==> src/rtl/toe_lookup_arb_if.sv <==
// Bundle between the lookup arbiter and its two requesters and the searcher.
// slave  : the arbiter's view (requests, searcher results in; ready, response, searcher command out)
// master : the environment's view (the reverse)
interface toe_lookup_arb_if #(
   parameter int ID_W = 7
);
   logic            req0_valid;
   logic [191:0]    req0_tuple;
   logic            req0_ready;
   logic            req1_valid;
   logic [191:0]    req1_tuple;
   logic            req1_ready;
   logic            rsp_valid;
   logic            rsp_grant;
   logic [ID_W-1:0] rsp_id;
   logic            rsp_error;
   logic            rsp_timeout;
   logic            ENABLE;
   logic [47:0]     src_mac;
   logic [47:0]     dst_mac;
   logic [31:0]     src_ip;
   logic [31:0]     dst_ip;
   logic [15:0]     src_port;
   logic [15:0]     dst_port;
   logic            DONE;
   logic            ERROR;
   logic [ID_W-1:0] ID;

   modport slave (
      input  req0_valid, req0_tuple, req1_valid, req1_tuple, DONE, ERROR, ID,
      output req0_ready, req1_ready, rsp_valid, rsp_grant, rsp_id, rsp_error, rsp_timeout,
      output ENABLE, src_mac, dst_mac, src_ip, dst_ip, src_port, dst_port
   );

   modport master (
      output req0_valid, req0_tuple, req1_valid, req1_tuple, DONE, ERROR, ID,
      input  req0_ready, req1_ready, rsp_valid, rsp_grant, rsp_id, rsp_error, rsp_timeout,
      input  ENABLE, src_mac, dst_mac, src_ip, dst_ip, src_port, dst_port
   );
endinterface

==> src/rtl/toe_lookup_arb.sv <==
// Round-robin arbiter in front of a single connection-table searcher.
// One lookup is in flight at a time; WAIT is bounded by TIMEOUT cycles.
//
// state | meaning
// IDLE  | offer ready to the round-robin winner, latch tuple on accept
// ISSUE | one-cycle ENABLE pulse to the searcher, clear wait counter
// WAIT  | sample DONE/ERROR each cycle, abort after TIMEOUT cycles
// RESP  | one-cycle rsp_valid strobe, then back to IDLE
module toe_lookup_arb #(
   parameter int TIMEOUT = 255,
   parameter int ID_W    = 7
) (
   input logic             clk,
   input logic             RESET_n,
   toe_lookup_arb_if.slave bus
);

   typedef enum logic [1:0] {IDLE, ISSUE, WAIT, RESP} state_t;

   localparam logic [7:0] TMO = 8'(TIMEOUT);

   state_t          state_q, state_d;
   logic            last_q, last_d;
   logic [7:0]      cnt_q, cnt_d;
   logic [191:0]    tuple_q, tuple_d;
   logic            grant_q, grant_d;
   logic [ID_W-1:0] id_q, id_d;
   logic            err_q, err_d;
   logic            tmo_q, tmo_d;
   logic            rdy0, rdy1;
   logic            win;

   // Next-state, arbitration and response capture.
   always_comb begin
      state_d = state_q;
      last_d  = last_q;
      cnt_d   = cnt_q;
      tuple_d = tuple_q;
      grant_d = grant_q;
      id_d    = id_q;
      err_d   = err_q;
      tmo_d   = tmo_q;
      rdy0    = 1'b0;
      rdy1    = 1'b0;
      win     = 1'b0;
      case (state_q)
         IDLE: begin
            // Tie goes to whichever requester was not granted last.
            if (bus.req0_valid && bus.req1_valid) win = ~last_q;
            else                                  win = bus.req1_valid;
            // Ready is held low while reset is asserted even though the FSM sits in IDLE.
            if (RESET_n && (bus.req0_valid || bus.req1_valid)) begin
               rdy0    = ~win;
               rdy1    = win;
               tuple_d = win ? bus.req1_tuple : bus.req0_tuple;
               grant_d = win;
               last_d  = win;
               state_d = ISSUE;
            end
         end
         ISSUE: begin
            cnt_d   = 8'd0;
            state_d = WAIT;
         end
         WAIT: begin
            if (bus.ERROR) begin
               id_d    = '0;
               err_d   = 1'b1;
               tmo_d   = 1'b0;
               state_d = RESP;
            end else if (bus.DONE) begin
               id_d    = bus.ID;
               err_d   = 1'b0;
               tmo_d   = 1'b0;
               state_d = RESP;
            end else begin
               // WAIT therefore lasts at most TIMEOUT cycles.
               cnt_d = cnt_q + 8'd1;
               if (cnt_d == TMO) begin
                  id_d    = '0;
                  err_d   = 1'b1;
                  tmo_d   = 1'b1;
                  state_d = RESP;
               end
            end
         end
         RESP: state_d = IDLE;
         default: state_d = IDLE;
      endcase
   end

   // State and datapath registers; reset abandons any lookup in flight.
   always_ff @(posedge clk or negedge RESET_n) begin
      if (!RESET_n) begin
         state_q <= IDLE;
         last_q  <= 1'b1;
         cnt_q   <= 8'd0;
         tuple_q <= '0;
         grant_q <= 1'b0;
         id_q    <= '0;
         err_q   <= 1'b0;
         tmo_q   <= 1'b0;
      end else begin
         state_q <= state_d;
         last_q  <= last_d;
         cnt_q   <= cnt_d;
         tuple_q <= tuple_d;
         grant_q <= grant_d;
         id_q    <= id_d;
         err_q   <= err_d;
         tmo_q   <= tmo_d;
      end
   end

   assign bus.req0_ready  = rdy0;
   assign bus.req1_ready  = rdy1;
   assign bus.ENABLE      = (state_q == ISSUE);
   assign bus.rsp_valid   = (state_q == RESP);
   assign bus.rsp_grant   = grant_q;
   assign bus.rsp_id      = id_q;
   assign bus.rsp_error   = err_q;
   assign bus.rsp_timeout = tmo_q;
   assign bus.src_mac     = tuple_q[191:144];
   assign bus.dst_mac     = tuple_q[143:96];
   assign bus.src_ip      = tuple_q[95:64];
   assign bus.dst_ip      = tuple_q[63:32];
   assign bus.src_port    = tuple_q[31:16];
   assign bus.dst_port    = tuple_q[15:0];

endmodule
==> src/flat_wrapper.sv <==
// flat-port wrapper written by rule: the top's interface ports become plain ports
module toe_lookup_arb_flat 
#(
   parameter int TIMEOUT = 255,
   parameter int ID_W    = 7
)
  (clk, RESET_n, bus_req0_valid, bus_req0_tuple, bus_req1_valid, bus_req1_tuple, bus_DONE, bus_ERROR, bus_ID, bus_req0_ready, bus_req1_ready, bus_rsp_valid, bus_rsp_grant, bus_rsp_id, bus_rsp_error, bus_rsp_timeout, bus_ENABLE, bus_src_mac, bus_dst_mac, bus_src_ip, bus_dst_ip, bus_src_port, bus_dst_port);
  toe_lookup_arb_if #(.ID_W(ID_W)) bus_i ();
  input logic clk;
  input logic RESET_n;
  input wire logic [$bits(bus_i.req0_valid)-1:0] bus_req0_valid;
  input wire logic [$bits(bus_i.req0_tuple)-1:0] bus_req0_tuple;
  input wire logic [$bits(bus_i.req1_valid)-1:0] bus_req1_valid;
  input wire logic [$bits(bus_i.req1_tuple)-1:0] bus_req1_tuple;
  input wire logic [$bits(bus_i.DONE)-1:0] bus_DONE;
  input wire logic [$bits(bus_i.ERROR)-1:0] bus_ERROR;
  input wire logic [$bits(bus_i.ID)-1:0] bus_ID;
  output wire logic [$bits(bus_i.req0_ready)-1:0] bus_req0_ready;
  output wire logic [$bits(bus_i.req1_ready)-1:0] bus_req1_ready;
  output wire logic [$bits(bus_i.rsp_valid)-1:0] bus_rsp_valid;
  output wire logic [$bits(bus_i.rsp_grant)-1:0] bus_rsp_grant;
  output wire logic [$bits(bus_i.rsp_id)-1:0] bus_rsp_id;
  output wire logic [$bits(bus_i.rsp_error)-1:0] bus_rsp_error;
  output wire logic [$bits(bus_i.rsp_timeout)-1:0] bus_rsp_timeout;
  output wire logic [$bits(bus_i.ENABLE)-1:0] bus_ENABLE;
  output wire logic [$bits(bus_i.src_mac)-1:0] bus_src_mac;
  output wire logic [$bits(bus_i.dst_mac)-1:0] bus_dst_mac;
  output wire logic [$bits(bus_i.src_ip)-1:0] bus_src_ip;
  output wire logic [$bits(bus_i.dst_ip)-1:0] bus_dst_ip;
  output wire logic [$bits(bus_i.src_port)-1:0] bus_src_port;
  output wire logic [$bits(bus_i.dst_port)-1:0] bus_dst_port;
  assign bus_i.req0_valid = bus_req0_valid;
  assign bus_i.req0_tuple = bus_req0_tuple;
  assign bus_i.req1_valid = bus_req1_valid;
  assign bus_i.req1_tuple = bus_req1_tuple;
  assign bus_i.DONE = bus_DONE;
  assign bus_i.ERROR = bus_ERROR;
  assign bus_i.ID = bus_ID;
  assign bus_req0_ready = bus_i.req0_ready;
  assign bus_req1_ready = bus_i.req1_ready;
  assign bus_rsp_valid = bus_i.rsp_valid;
  assign bus_rsp_grant = bus_i.rsp_grant;
  assign bus_rsp_id = bus_i.rsp_id;
  assign bus_rsp_error = bus_i.rsp_error;
  assign bus_rsp_timeout = bus_i.rsp_timeout;
  assign bus_ENABLE = bus_i.ENABLE;
  assign bus_src_mac = bus_i.src_mac;
  assign bus_dst_mac = bus_i.dst_mac;
  assign bus_src_ip = bus_i.src_ip;
  assign bus_dst_ip = bus_i.dst_ip;
  assign bus_src_port = bus_i.src_port;
  assign bus_dst_port = bus_i.dst_port;
  toe_lookup_arb #(.TIMEOUT(TIMEOUT), .ID_W(ID_W)) u_core (.clk(clk), .RESET_n(RESET_n), .bus(bus_i));
endmodule
==> config.mk <==
export PLATFORM = asap7
export DESIGN_NAME = toe_lookup_arb_flat
export DESIGN_NICKNAME = d
export VERILOG_FILES = /design/src/rtl/toe_lookup_arb_if.sv /design/src/rtl/toe_lookup_arb.sv /design/src/flat_wrapper.sv
export SDC_FILE = /design/constraint.sdc
export NUM_CORES = 1
export LEC_CHECK = 0
export BUFFER_PORTS_ARGS = -buffer_cell BUFx4_ASAP7_75t_R
export CAP_MARGIN = 15
export CORE_ASPECT_RATIO = 0.6
export CORE_MARGIN = 2.5
export CORE_UTILIZATION = 35
export CORNER = TC
export CTS_CLUSTER_DIAMETER = 15
export DETAILED_ROUTE_END_ITERATION = 12
export PLACE_DENSITY = 0.7
export SETUP_SLACK_MARGIN = 20.0
export SYNTH_ARGS = -nofsm -noshare
export SYNTH_HDL_FRONTEND = slang
export SYNTH_SLANG_ARGS = --single-unit
==> constraint.sdc <==
# times in ps, capacitances in fF
create_clock -name clk -period 330 [get_ports clk]
set_input_delay 16.5 -clock clk [delete_from_list [all_inputs] [get_ports clk]]
set_output_delay 16.5 -clock clk [all_outputs]
set_load 5 [all_outputs]
==> results.md, run 1 <==
* Run status: finished clean
* Fraction of the yosys area taken by sequential cells at between 40% and 50%
* Power per unit of standard cell area at 19060 nW/um^2
* Hold path start: bus_req0_tuple[71]
* Most frequent standard cell in the layout excluding fill and tap cells: BUFx4_ASAP7_75t_R
* Layout cell share with drive strength beyond 1 at 57.26%
* Critical Path RT at 390 ps
* Clock skew after layout at 7.552 ps
* Count of state elements after synthesis at around 210
* Total Negative Setup Slacks at 0 ps
* CTS max path bufs at 3
* Maximum clock frequency at roughly 3300 MHz
* Routability Congestion at 0.5633
* Worst min-delay path category: in -> reg
* I/O pins at ~600
* Register cell area after layout at 80.74 um^2
* Type of the setup path with the least slack: reg -> reg
* Setup repair after global routing missed its margin: yes
* Number of setup violations in the final report at 0
* Syn avg cell area at 0.1312 um^2
* Fin crit share at about nine tenths
* Most frequent cells in the layout: BUFx4_ASAP7_75t_R (601), AO21x1_ASAP7_75t_R (393), BUFx2_ASAP7_75t_R (357), DFFASRHQNx1_ASAP7_75t_R (213), TIEHIx1_ASAP7_75t_R (213)
* Worst Hold Slack at 3.927 ps
* Fin. Hold Viols at 0
* Worst r2r src: u_core.state_q[0]
* Clock Tree Root: BUFx8_ASAP7_75t_R
* Combined area of all synthesized cells at 185.4 um^2
* Final HPWL DP at 5231 um
* TritonCTS Buffers at 13
* Warnings, synthesis at 1
* GRT Resource Usage Total at 10.64%
* Remaining routing DRC violations at 0
* Relative area change from synthesis to final layout at 54.21%
* Unique cell type count in the Yosys netlist at 23
* Remaining Overflow, GRT at 0
* Tightest Pin Transition at ~250 ps
* Max Transition Viols Final at 0
* H-tree depth reported by CTS at 1
* DRT antenna net count at 0
* Wire length of the first global-routing pass at 10600 um
* Reg clk slew, reported paths at about 18 ps
* Routed len/inst at 2.789 um
* Die W at 34.71 um
* Number of max-cap violations at 0
* Post-Synthesis Cells at 1413
* Critical Path Source: u_core.state_q[0]
* Setup slack after layout at 27.47 ps
* Critical path endpoint category: flop
* Starting density of the core at 35.63%
* First drt pass iteration count at 4
* Vias per inst at about 7.2
* Row cnt at 65
* Setup WS pre-CTS at about 46 ps
* Maximum fanout encountered on the critical timing path at 53
* Vias in the first global route at 17600
* Worst VDD drop at 0.006102 V
* Total detailed-routing wirelength at between 7000 and 8000 um
* Kind of start point of the critical path: flop
* CTS sink cnt at 213
* Chip height at between 20 and 25 um
* Combined area of the multi-input logic cells at ~83 um^2
* Max-slew headroom at 23.38%
* CTS tree: done
* Core outline area at 520.3 um^2
* Largest net degree at the start of global routing at 194
* Number of port buffers at 602
* Die area at 792.3 um^2
* Total of fill cells in the finished design at 2589
* Total number of vias at 18990
* Number of diodes at 0
* Critical Path AT at 362 ps
* Clock latency of the later-clocked register in the worst-skew pair at 81 ps
* Static leakage at 231.5 nW
* Layout net count at about 2900
* Final min period at 302.5 ps
* Detailed router's first-iteration violation count at 524
## synthesized netlist by cell type, drive strengths merged
library cell	instances	share of area, %
AND2	10	0.47
AND3	5	0.24
AND4	2	0.11
AO21	393	19
AO221	7	0.55
AOI21	2	0.13
BUF	150	6.8
DFFASRHQN	213	44
INV	210	5.0
NAND2	4	0.22
NOR2	4	0.19
OA21	198	11
OA211	195	12
OAI21	7	0.44
OR2	3	0.14
OR3	4	0.19
OR4	3	0.17
OR5	1	0.063
TIEHI	1	0.024
XOR2	1	0.087
## cells by family after synthesis
family	share of synthesized area [%]
and+or+nand+nor	1.785
buffers and inverters	11.71
AOI/OAI and AO/OA	42.83
DFF	43.56
xor gates and xnor gates	0.08652
other	0.02360
## through the flow
stage | total power, mW | util (%) | instances | instance area [um^2]
floorplan | 3.798 | - | 1625 | 194.6
global placement | 4.781 | 48.44 | 2263 | 252.0
detailed placement | 4.801 | 48.44 | 2263 | 252.0
CTS | 5.458 | 54.13 | 2613 | 281.6
global route | 5.628 | 54.94 | 2655 | 285.9
finish | 5.449 | 54.94 | 2655 | 285.9
## metal layers
layer	wire length (um)	share of wire (%)	GRT usage, %
M6	1	0.014	0
M7	0	0	0
M4	951	13	5.193
M3	3409	46	20.62
M2	2122	29	19.35
M5	920	12	7.343
## path summary, 6_finish.rpt
check / to / slack, ps / depth (start not counted)
max: u_core.tuple_q[64] / 27 / 5
min: u_core.tuple_q[71] / 4 / 4
max reg2reg: u_core.tuple_q[64] / 27 / 5
min reg2reg: u_core.bus.rsp_grant / 70 / 2
max in group asynchronous: u_core.tuple_q[47] / 30 / 7
min in group asynchronous: u_core.tuple_q[30] / 6 / 4
## report_power, final
group / switching, mW / internal (mW) / leakage (nW)
clock network: 0.270 / 0.275 / 6.92
logic: 1.80 / 1.66 / 185
registers: 0.114 / 1.33 / 39.1
total: 2.18 / 3.26 / 231
## registers in the layout (all words and copies together), names as in the netlist
name / cells
u_core.bus.rsp_error: 1
u_core.bus.rsp_id: 7
u_core.tuple_q: 192
u_core.cnt_q: 8
u_core.bus.rsp_timeout: 1
u_core.state_q: 2
u_core.bus.rsp_grant: 1
u_core.last_q: 1
## critical path, stage by stage (launching register included)
cell,delay [ps]
DFFASRHQNx1_ASAP7_75t_R,62
OA211x2_ASAP7_75t_R,55
NAND2x2_ASAP7_75t_R,21
BUFx3_ASAP7_75t_R,31
BUFx6f_ASAP7_75t_R,32
OA21x2_ASAP7_75t_R,43
## cell type report
| type | count | share of cell area (%) |
|---|---|---|
| inverter | 210 | 3.229 |
| clock buffer | 17 | 1.489 |
| multi-input combinational | 839 | 29.01 |
| tap | 163 | 1.663 |
| timing repair buffer | 997 | 32.99 |
| tie | 213 | 3.259 |
| sequential | 213 | 28.25 |
| clock inverter | 3 | 0.1122 |
## what timing repair did
action,in CTS,in global routing
gates resized for setup,7,0
pin swaps,4,4
hold buffers,322,33
endpoints found under the hold margin,257,33
endpoints found under the setup margin,4,3
setup buffers,4,5
gates cloned,4,2
No activity file was read; power rests on OpenSTA's default activity.
==> run 2, diff against run 1 <==
--- a/config.mk
+++ b/config.mk
@@ -13,7 +13,7 @@
 export CORNER = TC
 export CTS_CLUSTER_DIAMETER = 15
 export DETAILED_ROUTE_END_ITERATION = 12
-export PLACE_DENSITY = 0.7
+export PLACE_DENSITY = 0.73
 export SETUP_SLACK_MARGIN = 20.0
 export SYNTH_ARGS = -nofsm -noshare
 export SYNTH_HDL_FRONTEND = slang
==> run 2 against run 1 <==
Clock power fell by 2%. Sequential share of layout area fell by 0.13 points. Clock-buffer cell count rose by 1. Register-to-register slack got worse by 26 ps.
==> results.md, run 2 (synthesis results as in run 1) <==
* Util after Layout at 55.19% (+0.25 points)
* Core outline area at 520.3 um^2 (unchanged)
* Setup repair after global routing missed its margin: yes
* Top register by number of flip-flops: u_core.tuple_q
* Register cell area after layout at 80.74 um^2 (unchanged)
* Crit-path most repeated cell: BUFx3_ASAP7_75t_R
* Worst min-delay path category: in -> reg
* Number of buffer and inverter instances along the worst setup path at 3 (+1)
* Worst r2r dst: u_core.tuple_q[62]
* TritonCTS Buffers at 13 (unchanged)
* Max Transition Viols Final at 0 (unchanged)
* Routability Congestion at 0.6058 (+7.5%)
* Post-route design area at 287.2 um^2 (+0.46%)
* Remaining routing DRC violations at 0 (unchanged)
* Cell breakdown of the critical path: BUFx3 > BUFx3 > BUFx10 > AO21x1 > OA21x2
* Power per unit of standard cell area at 19100 nW/um^2 (+0.23%)
* CTS max path bufs at 3 (unchanged)
* Number of max-cap violations at 0 (unchanged)
* Number of port buffers at 602 (unchanged)
* Final HPWL DP at 5377 um (+2.8%)
* Maximum clock frequency at 3049 MHz (-7.8%)
* Kind of start point of the critical path: flop
* CTS tree: done
* Layout cell share with drive strength beyond 1 at 57.30% (about the same)
* Clock latency of the later-clocked register in the worst-skew pair at 82 ps (about the same)
* Number of diodes at 0 (unchanged)
* Starting density of the core at 35.63% (unchanged)
* Run status: finished clean
* Die W at 34.71 um (unchanged)
* Fin crit share at 99.40% (+7.7 points)
* Vias in the first global route at 17400 (-1.1%)
* Most frequent cells in the layout: BUFx4_ASAP7_75t_R (599), AO21x1_ASAP7_75t_R (393), BUFx2_ASAP7_75t_R (356), DFFASRHQNx1_ASAP7_75t_R (213), TIEHIx1_ASAP7_75t_R (213)
* Worst VDD drop at 0.006226 V (+2.0%)
* Clock skew after layout at 7.106 ps (-0.4457 ps)
* CP top delay family: buffers and inverters
* Layout net count at 2885 (+0.035%)
* I/O pins at 603 (unchanged)
* Cell count along the critical path at 5 (unchanged)
* Total detailed-routing wirelength at 7607 um (+2.7%)
* Reg clk slew, reported paths at 20 ps (+2 ps)
* Total of fill cells in the finished design at 2553 (-1.4%)
* Cell count of the worst reg-to-reg path at 5 (unchanged)
* Tightest Pin Transition at 258.7 ps (+13.54 ps)
* Flip-flop count of the largest register, all copies and words added at 192 (unchanged)
* Critical path endpoint category: flop
* First drt pass iteration count at 4 (unchanged)
* Max-slew headroom at 19.15% (-4.2 points)
* Critical path's slowest cell: DFFASRHQNx1_ASAP7_75t_R
* Total Negative Setup Slacks at 0 ps (unchanged)
* Critical Path Source: u_core.state_q[1]
* Combined area of the multi-input logic cells at 82.99 um^2 (about the same)
* Timing endpoint of the critical path: u_core.tuple_q[62]
* Overall power after layout at 5.486 mW (+0.69%)
* Critical Path AT at 399 ps (+37 ps)
* Relative area change from synthesis to final layout at 54.92%
* Wire length of the first global-routing pass at 10730 um (+1.2%)
* Remaining Overflow, GRT at 0 (unchanged)
* Fin. Hold Viols at 0 (unchanged)
* CTS sink cnt at 213 (unchanged)
* Routed len/inst at 2.865 um (+2.7%)
* Die area at 792.3 um^2 (unchanged)
* Clock Tree Root: BUFx8_ASAP7_75t_R
* Row cnt at 65 (unchanged)
* Final min period at 328.0 ps (+25.50 ps)
* Static leakage at 235.1 nW (+1.6%)
* Most frequent standard cell in the layout excluding fill and tap cells: BUFx4_ASAP7_75t_R
* Flop-to-flop setup slack at 2 ps (-26 ps)
* Type of the setup path with the least slack: reg -> reg
* GRT Resource Usage Total at 10.86% (+0.22 points)
* Instance area after placement at 252.6 um^2 (+0.22%)
* Largest net degree at the start of global routing at 107 (-45%)
* Vias per inst at 7.206 (+0.76%)
* Worst r2r src: u_core.state_q[1]
* DRT antenna net count at 0 (unchanged)
* Chip height at 22.83 um (unchanged)
* Total number of vias at 19130 (+0.76%)
* Maximum fanout encountered on the critical timing path at 102 (+92%)
* Peak per-stage delay on the critical path at 77 ps (+15 ps)
* Number of setup violations in the final report at 0 (unchanged)
* H-tree depth reported by CTS at 1 (unchanged)
* Detailed router's first-iteration violation count at 505 (-3.6%)
* Critical Path RT at 401 ps (+11 ps)
## run 2: timing repair
action,CTS,global route
pin swaps,3,4
gates resized for setup,9,6
hold endpoints to repair,321,33
hold buffers,320,33
cloned,5,4
setup endpoints to repair,4,71
setup buffers,10,4
## run 2: layout make-up
class / count / share of cell area [%]
clock buffers: 18 / 1.508
clock inverters: 1 / 0.02539
inverters: 210 / 3.214
multi-input cells: 839 / 28.90
flip-flops and latches: 213 / 28.12
well taps: 163 / 1.655
tie cells: 213 / 3.244
repair buffers: 998 / 33.34
## run 2: per-stage QoR
stage / setup slack, ps / instances / hold WS (ps)
2_1_floorplan: 71.80 / 1625 / -10.17
3_3_place_gp: 56.89 / 2260 / 15.67
3_5_place_dp: 54.00 / 2260 / 15.12
4_1_cts: 20.18 / 2614 / 0.01216
5_1_grt: 17.24 / 2655 / 0.1112
6_report: 1.971 / 2655 / 1.991
## run 2: worst min-delay path by stage
stage	startpoint	end	slack, ps	depth (start not counted)
CTS	bus_req0_tuple[191]	u_core.tuple_q[191]	0.01	4
finish	bus_req0_tuple[131]	u_core.tuple_q[131]	2	4
global placement	RESET_n	u_core.tuple_q[96]	16	1
detailed placement	RESET_n	u_core.tuple_q[96]	15	1
floorplan	RESET_n	u_core.last_q	-10	0
global route	bus_req0_tuple[64]	u_core.tuple_q[64]	0.1	4
## run 2: layer usage
metal / wire length (um) / global-route usage, %
M2: 2137 / 19.74
M3: 3482 / 20.97
M4: 1049 / 5.542
M5: 935 / 7.383
M6: 2 / 0
M7: 0 / 0
## run 2: where the power goes
group | switching (mW) | internal (mW) | total [mW]
registers | 0.115 | 1.34 | 1.45
logic | 1.82 | 1.68 | 3.50
clock network | 0.262 | 0.273 | 0.535
total | 2.20 | 3.29 | 5.49
## run 2: worst min-delay path: stages
cell and delay, ps:
BUFx2_ASAP7_75t_R 15, BUFx4_ASAP7_75t_R 24, AO21x1_ASAP7_75t_R 21, OA21x2_ASAP7_75t_R 23
==> run 3, diff against run 2 <==
==> constraint.sdc (replaced) <==
# times in ps, capacitances in fF
create_clock -name clk -period 410 [get_ports clk]
set_input_delay 20.5 -clock clk [delete_from_list [all_inputs] [get_ports clk]]
set_output_delay 20.5 -clock clk [all_outputs]
set_load 5 [all_outputs]
==> run 3 against run 2 <==
The flow now finishes with violations (slew limit, setup timing). Sequential share of layout area grew 1.1 points. Via count fell by 4.2%. Die area stayed put. Cell count decreased by 4.3%. Largest cell class unchanged. Clock skew fell by 1.4 ps. Largest power group unchanged. Clock-buffer cell count down 1. Setup slack worse by 2.7 ps. Non-clock buffer count is 117 lower. Critical path type unchanged. Clock power is 18% lower. Critical endpoint is now u_core.tuple_q[54]. Worst hold slack better by 1.8 ps. Design area down 3.8%. Routed wire length fell by 5.0%.
==> results.md, run 3 (synthesis results as in run 1) <==
* Run status: finished with violations
* Failing checks: slew limit, setup timing
* Reg clk slew, reported paths at 19 ps (about the same)
* Layout cell share with drive strength beyond 1 at 55.15% (-2.1 points)
* Row cnt at 65 (unchanged)
* Cell count along the critical path at 5 (unchanged)
* Part of the power in combinational logic at 62.9% (-0.9 points)
* Cell count of the worst reg-to-reg path at 5 (unchanged)
* Remaining Overflow, GRT at 0 (unchanged)
* Fin. Hold Viols at 0 (unchanged)
* Critical path endpoint category: flop
* Number of buffer and inverter instances along the worst setup path at 2 (-1)
* Portion of total power attributed to sequential cells at 26.9% (+0.5 points)
* First drt pass iteration count at 4 (unchanged)
* Type of the setup path with the least slack: reg -> reg
* Largest net degree at the start of global routing at 194 (+81%)
* CTS tree: done
* Clock Tree Root: BUFx8_ASAP7_75t_R
* Worst min-delay path category: in -> reg
* Routed len/inst at 2.845 um (-0.69%)
* Routability Congestion at 0.5986 (-1.2%)
* Crit-path most repeated cell: BUFx24_ASAP7_75t_R
* Relative area change from synthesis to final layout at 49.09%
* Fin crit share at 100.2% (+0.79 points)
* Most frequent cells in the layout: BUFx4_ASAP7_75t_R (601), AO21x1_ASAP7_75t_R (393), BUFx2_ASAP7_75t_R (258), DFFASRHQNx1_ASAP7_75t_R (213), TIEHIx1_ASAP7_75t_R (213)
* H-tree depth reported by CTS at 1 (unchanged)
* I/O pins at 603 (unchanged)
* Worst VDD drop at 0.004914 V (-21%)
* Wire length of the first global-routing pass at 10430 um (-2.8%)
* CTS max path bufs at 3 (unchanged)
* Kind of start point of the critical path: flop
* Power per unit of standard cell area at 15730 nW/um^2 (-18%)
* Total number of vias at 18320 (-4.2%)
* Final HPWL DP at 5339 um (-0.71%)
* Switching Share at 40.21% (+0.15 points)
* Cell count of the worst hold path at 4 (unchanged)
* Static leakage at 221.9 nW (-5.6%)
* Core outline area at 520.3 um^2 (unchanged)
* Number of setup violations in the final report at 2 (+2)
* Net switching power at 1.748 mW (-20%)
* Number of diodes at 0 (unchanged)
* Layout net count at 2768 (-4.1%)
* Clock latency of the later-clocked register in the worst-skew pair at 81 ps (about the same)
* Critical Path RT at 469 ps (+68 ps)
* GRT Resource Usage Total at 10.51% (-0.35 points)
* Post-route design area at 276.4 um^2 (-3.8%)
* Max-slew headroom at -24.97% (-44 points)
* Critical Path AT at 470 ps (+71 ps)
* Total of fill cells in the finished design at 2598 (+1.8%)
* Final min period at 410.8 ps (+82.75 ps)
* Maximum clock frequency at 2434 MHz (-20%)
* Starting density of the core at 35.63% (unchanged)
* Cell-internal power at 2.598 mW (-21%)
* Instance area after placement at 251.5 um^2 (-0.42%)
* Die area at 792.3 um^2 (unchanged)
* Vias per inst at 7.213 (+0.10%)
* Setup slack after layout at -0.7762 ps (-2.747 ps)
* Critical path's slowest cell: DFFASRHQNx1_ASAP7_75t_R
* Number of port buffers at 602 (unchanged)
* Most frequent standard cell in the layout excluding fill and tap cells: BUFx4_ASAP7_75t_R
* Setup repair after global routing missed its margin: no
* TritonCTS Buffers at 13 (unchanged)
* DRT antenna net count at 0 (unchanged)
* Chip height at 22.83 um (unchanged)
* Clock power share at 10.1% (+0.4 points)
* Die W at 34.71 um (unchanged)
* CTS resizes at 0 (-9)
* Clock skew after layout at 5.729 ps (-1.378 ps)
* Number of max-cap violations at 0 (unchanged)
* Top register by number of flip-flops: u_core.tuple_q
* Peak per-stage delay on the critical path at 80 ps (+3 ps)
* Tightest Pin Transition at 399.9 ps (+141.2 ps)
* Total detailed-routing wirelength at 7227 um (-5.0%)
* Max Transition Viols Final at 81 (+81)
* Remaining routing DRC violations at 0 (unchanged)
* CTS sink cnt at 213 (unchanged)
* Flip-flop count of the largest register, all copies and words added at 192 (unchanged)
* Detailed router's first-iteration violation count at 616 (+22%)
* Cell breakdown of the critical path: OA211x2 > NAND2x2 > BUFx24 > BUFx24 > OA21x2
* Overall power after layout at 4.346 mW (-21%)
* CP top delay family: compound AO/OA/AOI/OAI gates
* Maximum fanout encountered on the critical timing path at 96 (-5.9%)
* Vias in the first global route at 17120 (-1.6%)
## run 3: cell types whose count changed in the layout (fill, tap and decap cells not counted), moves of 3 or more
cell / previous run / this run
BUFx2_ASAP7_75t_R: 356 / 258
BUFx10_ASAP7_75t_R: 6 / 3
BUFx8_ASAP7_75t_R: 7 / 4
BUFx16f_ASAP7_75t_R: 17 / 11
BUFx3_ASAP7_75t_R: 15 / 7
## run 3: area by class of cell
| cell class | instances | area, um^2 | share of cell area [%] |
|---|---|---|---|
| inverters | 210 | 9.229 | 3.339 |
| repair buffers | 881 | 84.84 | 30.70 |
| clock inverters | 4 | 0.3499 | 0.1266 |
| clock buffers | 17 | 4.257 | 1.540 |
| multi-input cells | 839 | 82.87 | 29.99 |
| tie cells | 213 | 9.317 | 3.371 |
| well taps | 163 | 4.753 | 1.720 |
| flip-flops and latches | 213 | 80.74 | 29.22 |
## run 3: timing repair
| item | CTS | global route |
|---|---|---|
| endpoints found under the setup margin | 0 | 70 |
| hold endpoints to repair | 289 | 5 |
| setup buffers | 0 | 4 |
| hold buffers | 251 | 5 |
## run 3: worst min-delay path, delay by kind of cell
family,cells,cell delay [ps]
compound gates,2,42
buf+inv,2,39
## run 3: worst paths after layout
path / from / to / slack [ps]
setup reg to reg: u_core.state_q[0] / u_core.tuple_q[54] / -0.8
setup / recovery: u_core.state_q[0] / u_core.tuple_q[54] / -0.8
hold reg to reg: u_core.bus.rsp_grant / u_core.bus.rsp_grant / 70
min in group asynchronous: RESET_n / u_core.tuple_q[57] / 10
max in group asynchronous: RESET_n / u_core.cnt_q[5] / 199
hold / removal: bus_req0_tuple[51] / u_core.tuple_q[51] / 4
## run 3: stage by stage
step | instances | setup slack, ps | setup TNS, ps | utilization (%) | hold WS [ps]
floorplan | 1625 | 151.8 | 0 | - | -6.168
global placement | 2256 | 102.6 | 0 | 48.35 | 17.06
detailed placement | 2256 | 96.03 | 0 | 48.35 | 17.09
CTS | 2528 | 33.96 | 0 | 52.75 | 0.02009
global route | 2540 | 30.32 | 0 | 53.12 | 0.5572
finish | 2540 | -0.7762 | -1.155 | 53.12 | 3.812
## run 3: power by group through the flow
| stage | clock, mW | combinational (mW) | sequential [mW] |
|---|---|---|---|
| floorplan | 0 | 1.88 | 1.17 |
| global placement | 0 | 2.65 | 1.19 |
| detailed placement | 0 | 2.67 | 1.19 |
| CTS | 0.446 | 2.73 | 1.17 |
| global route | 0.463 | 2.84 | 1.18 |
| finish | 0.441 | 2.74 | 1.17 |
## run 3: routing by layer
layer	global-route usage (%)	wire [um]
M3	20.41	3363
M2	18.81	1998
M6	0	1
M4	5.692	998
M7	0	0
M5	6.985	863
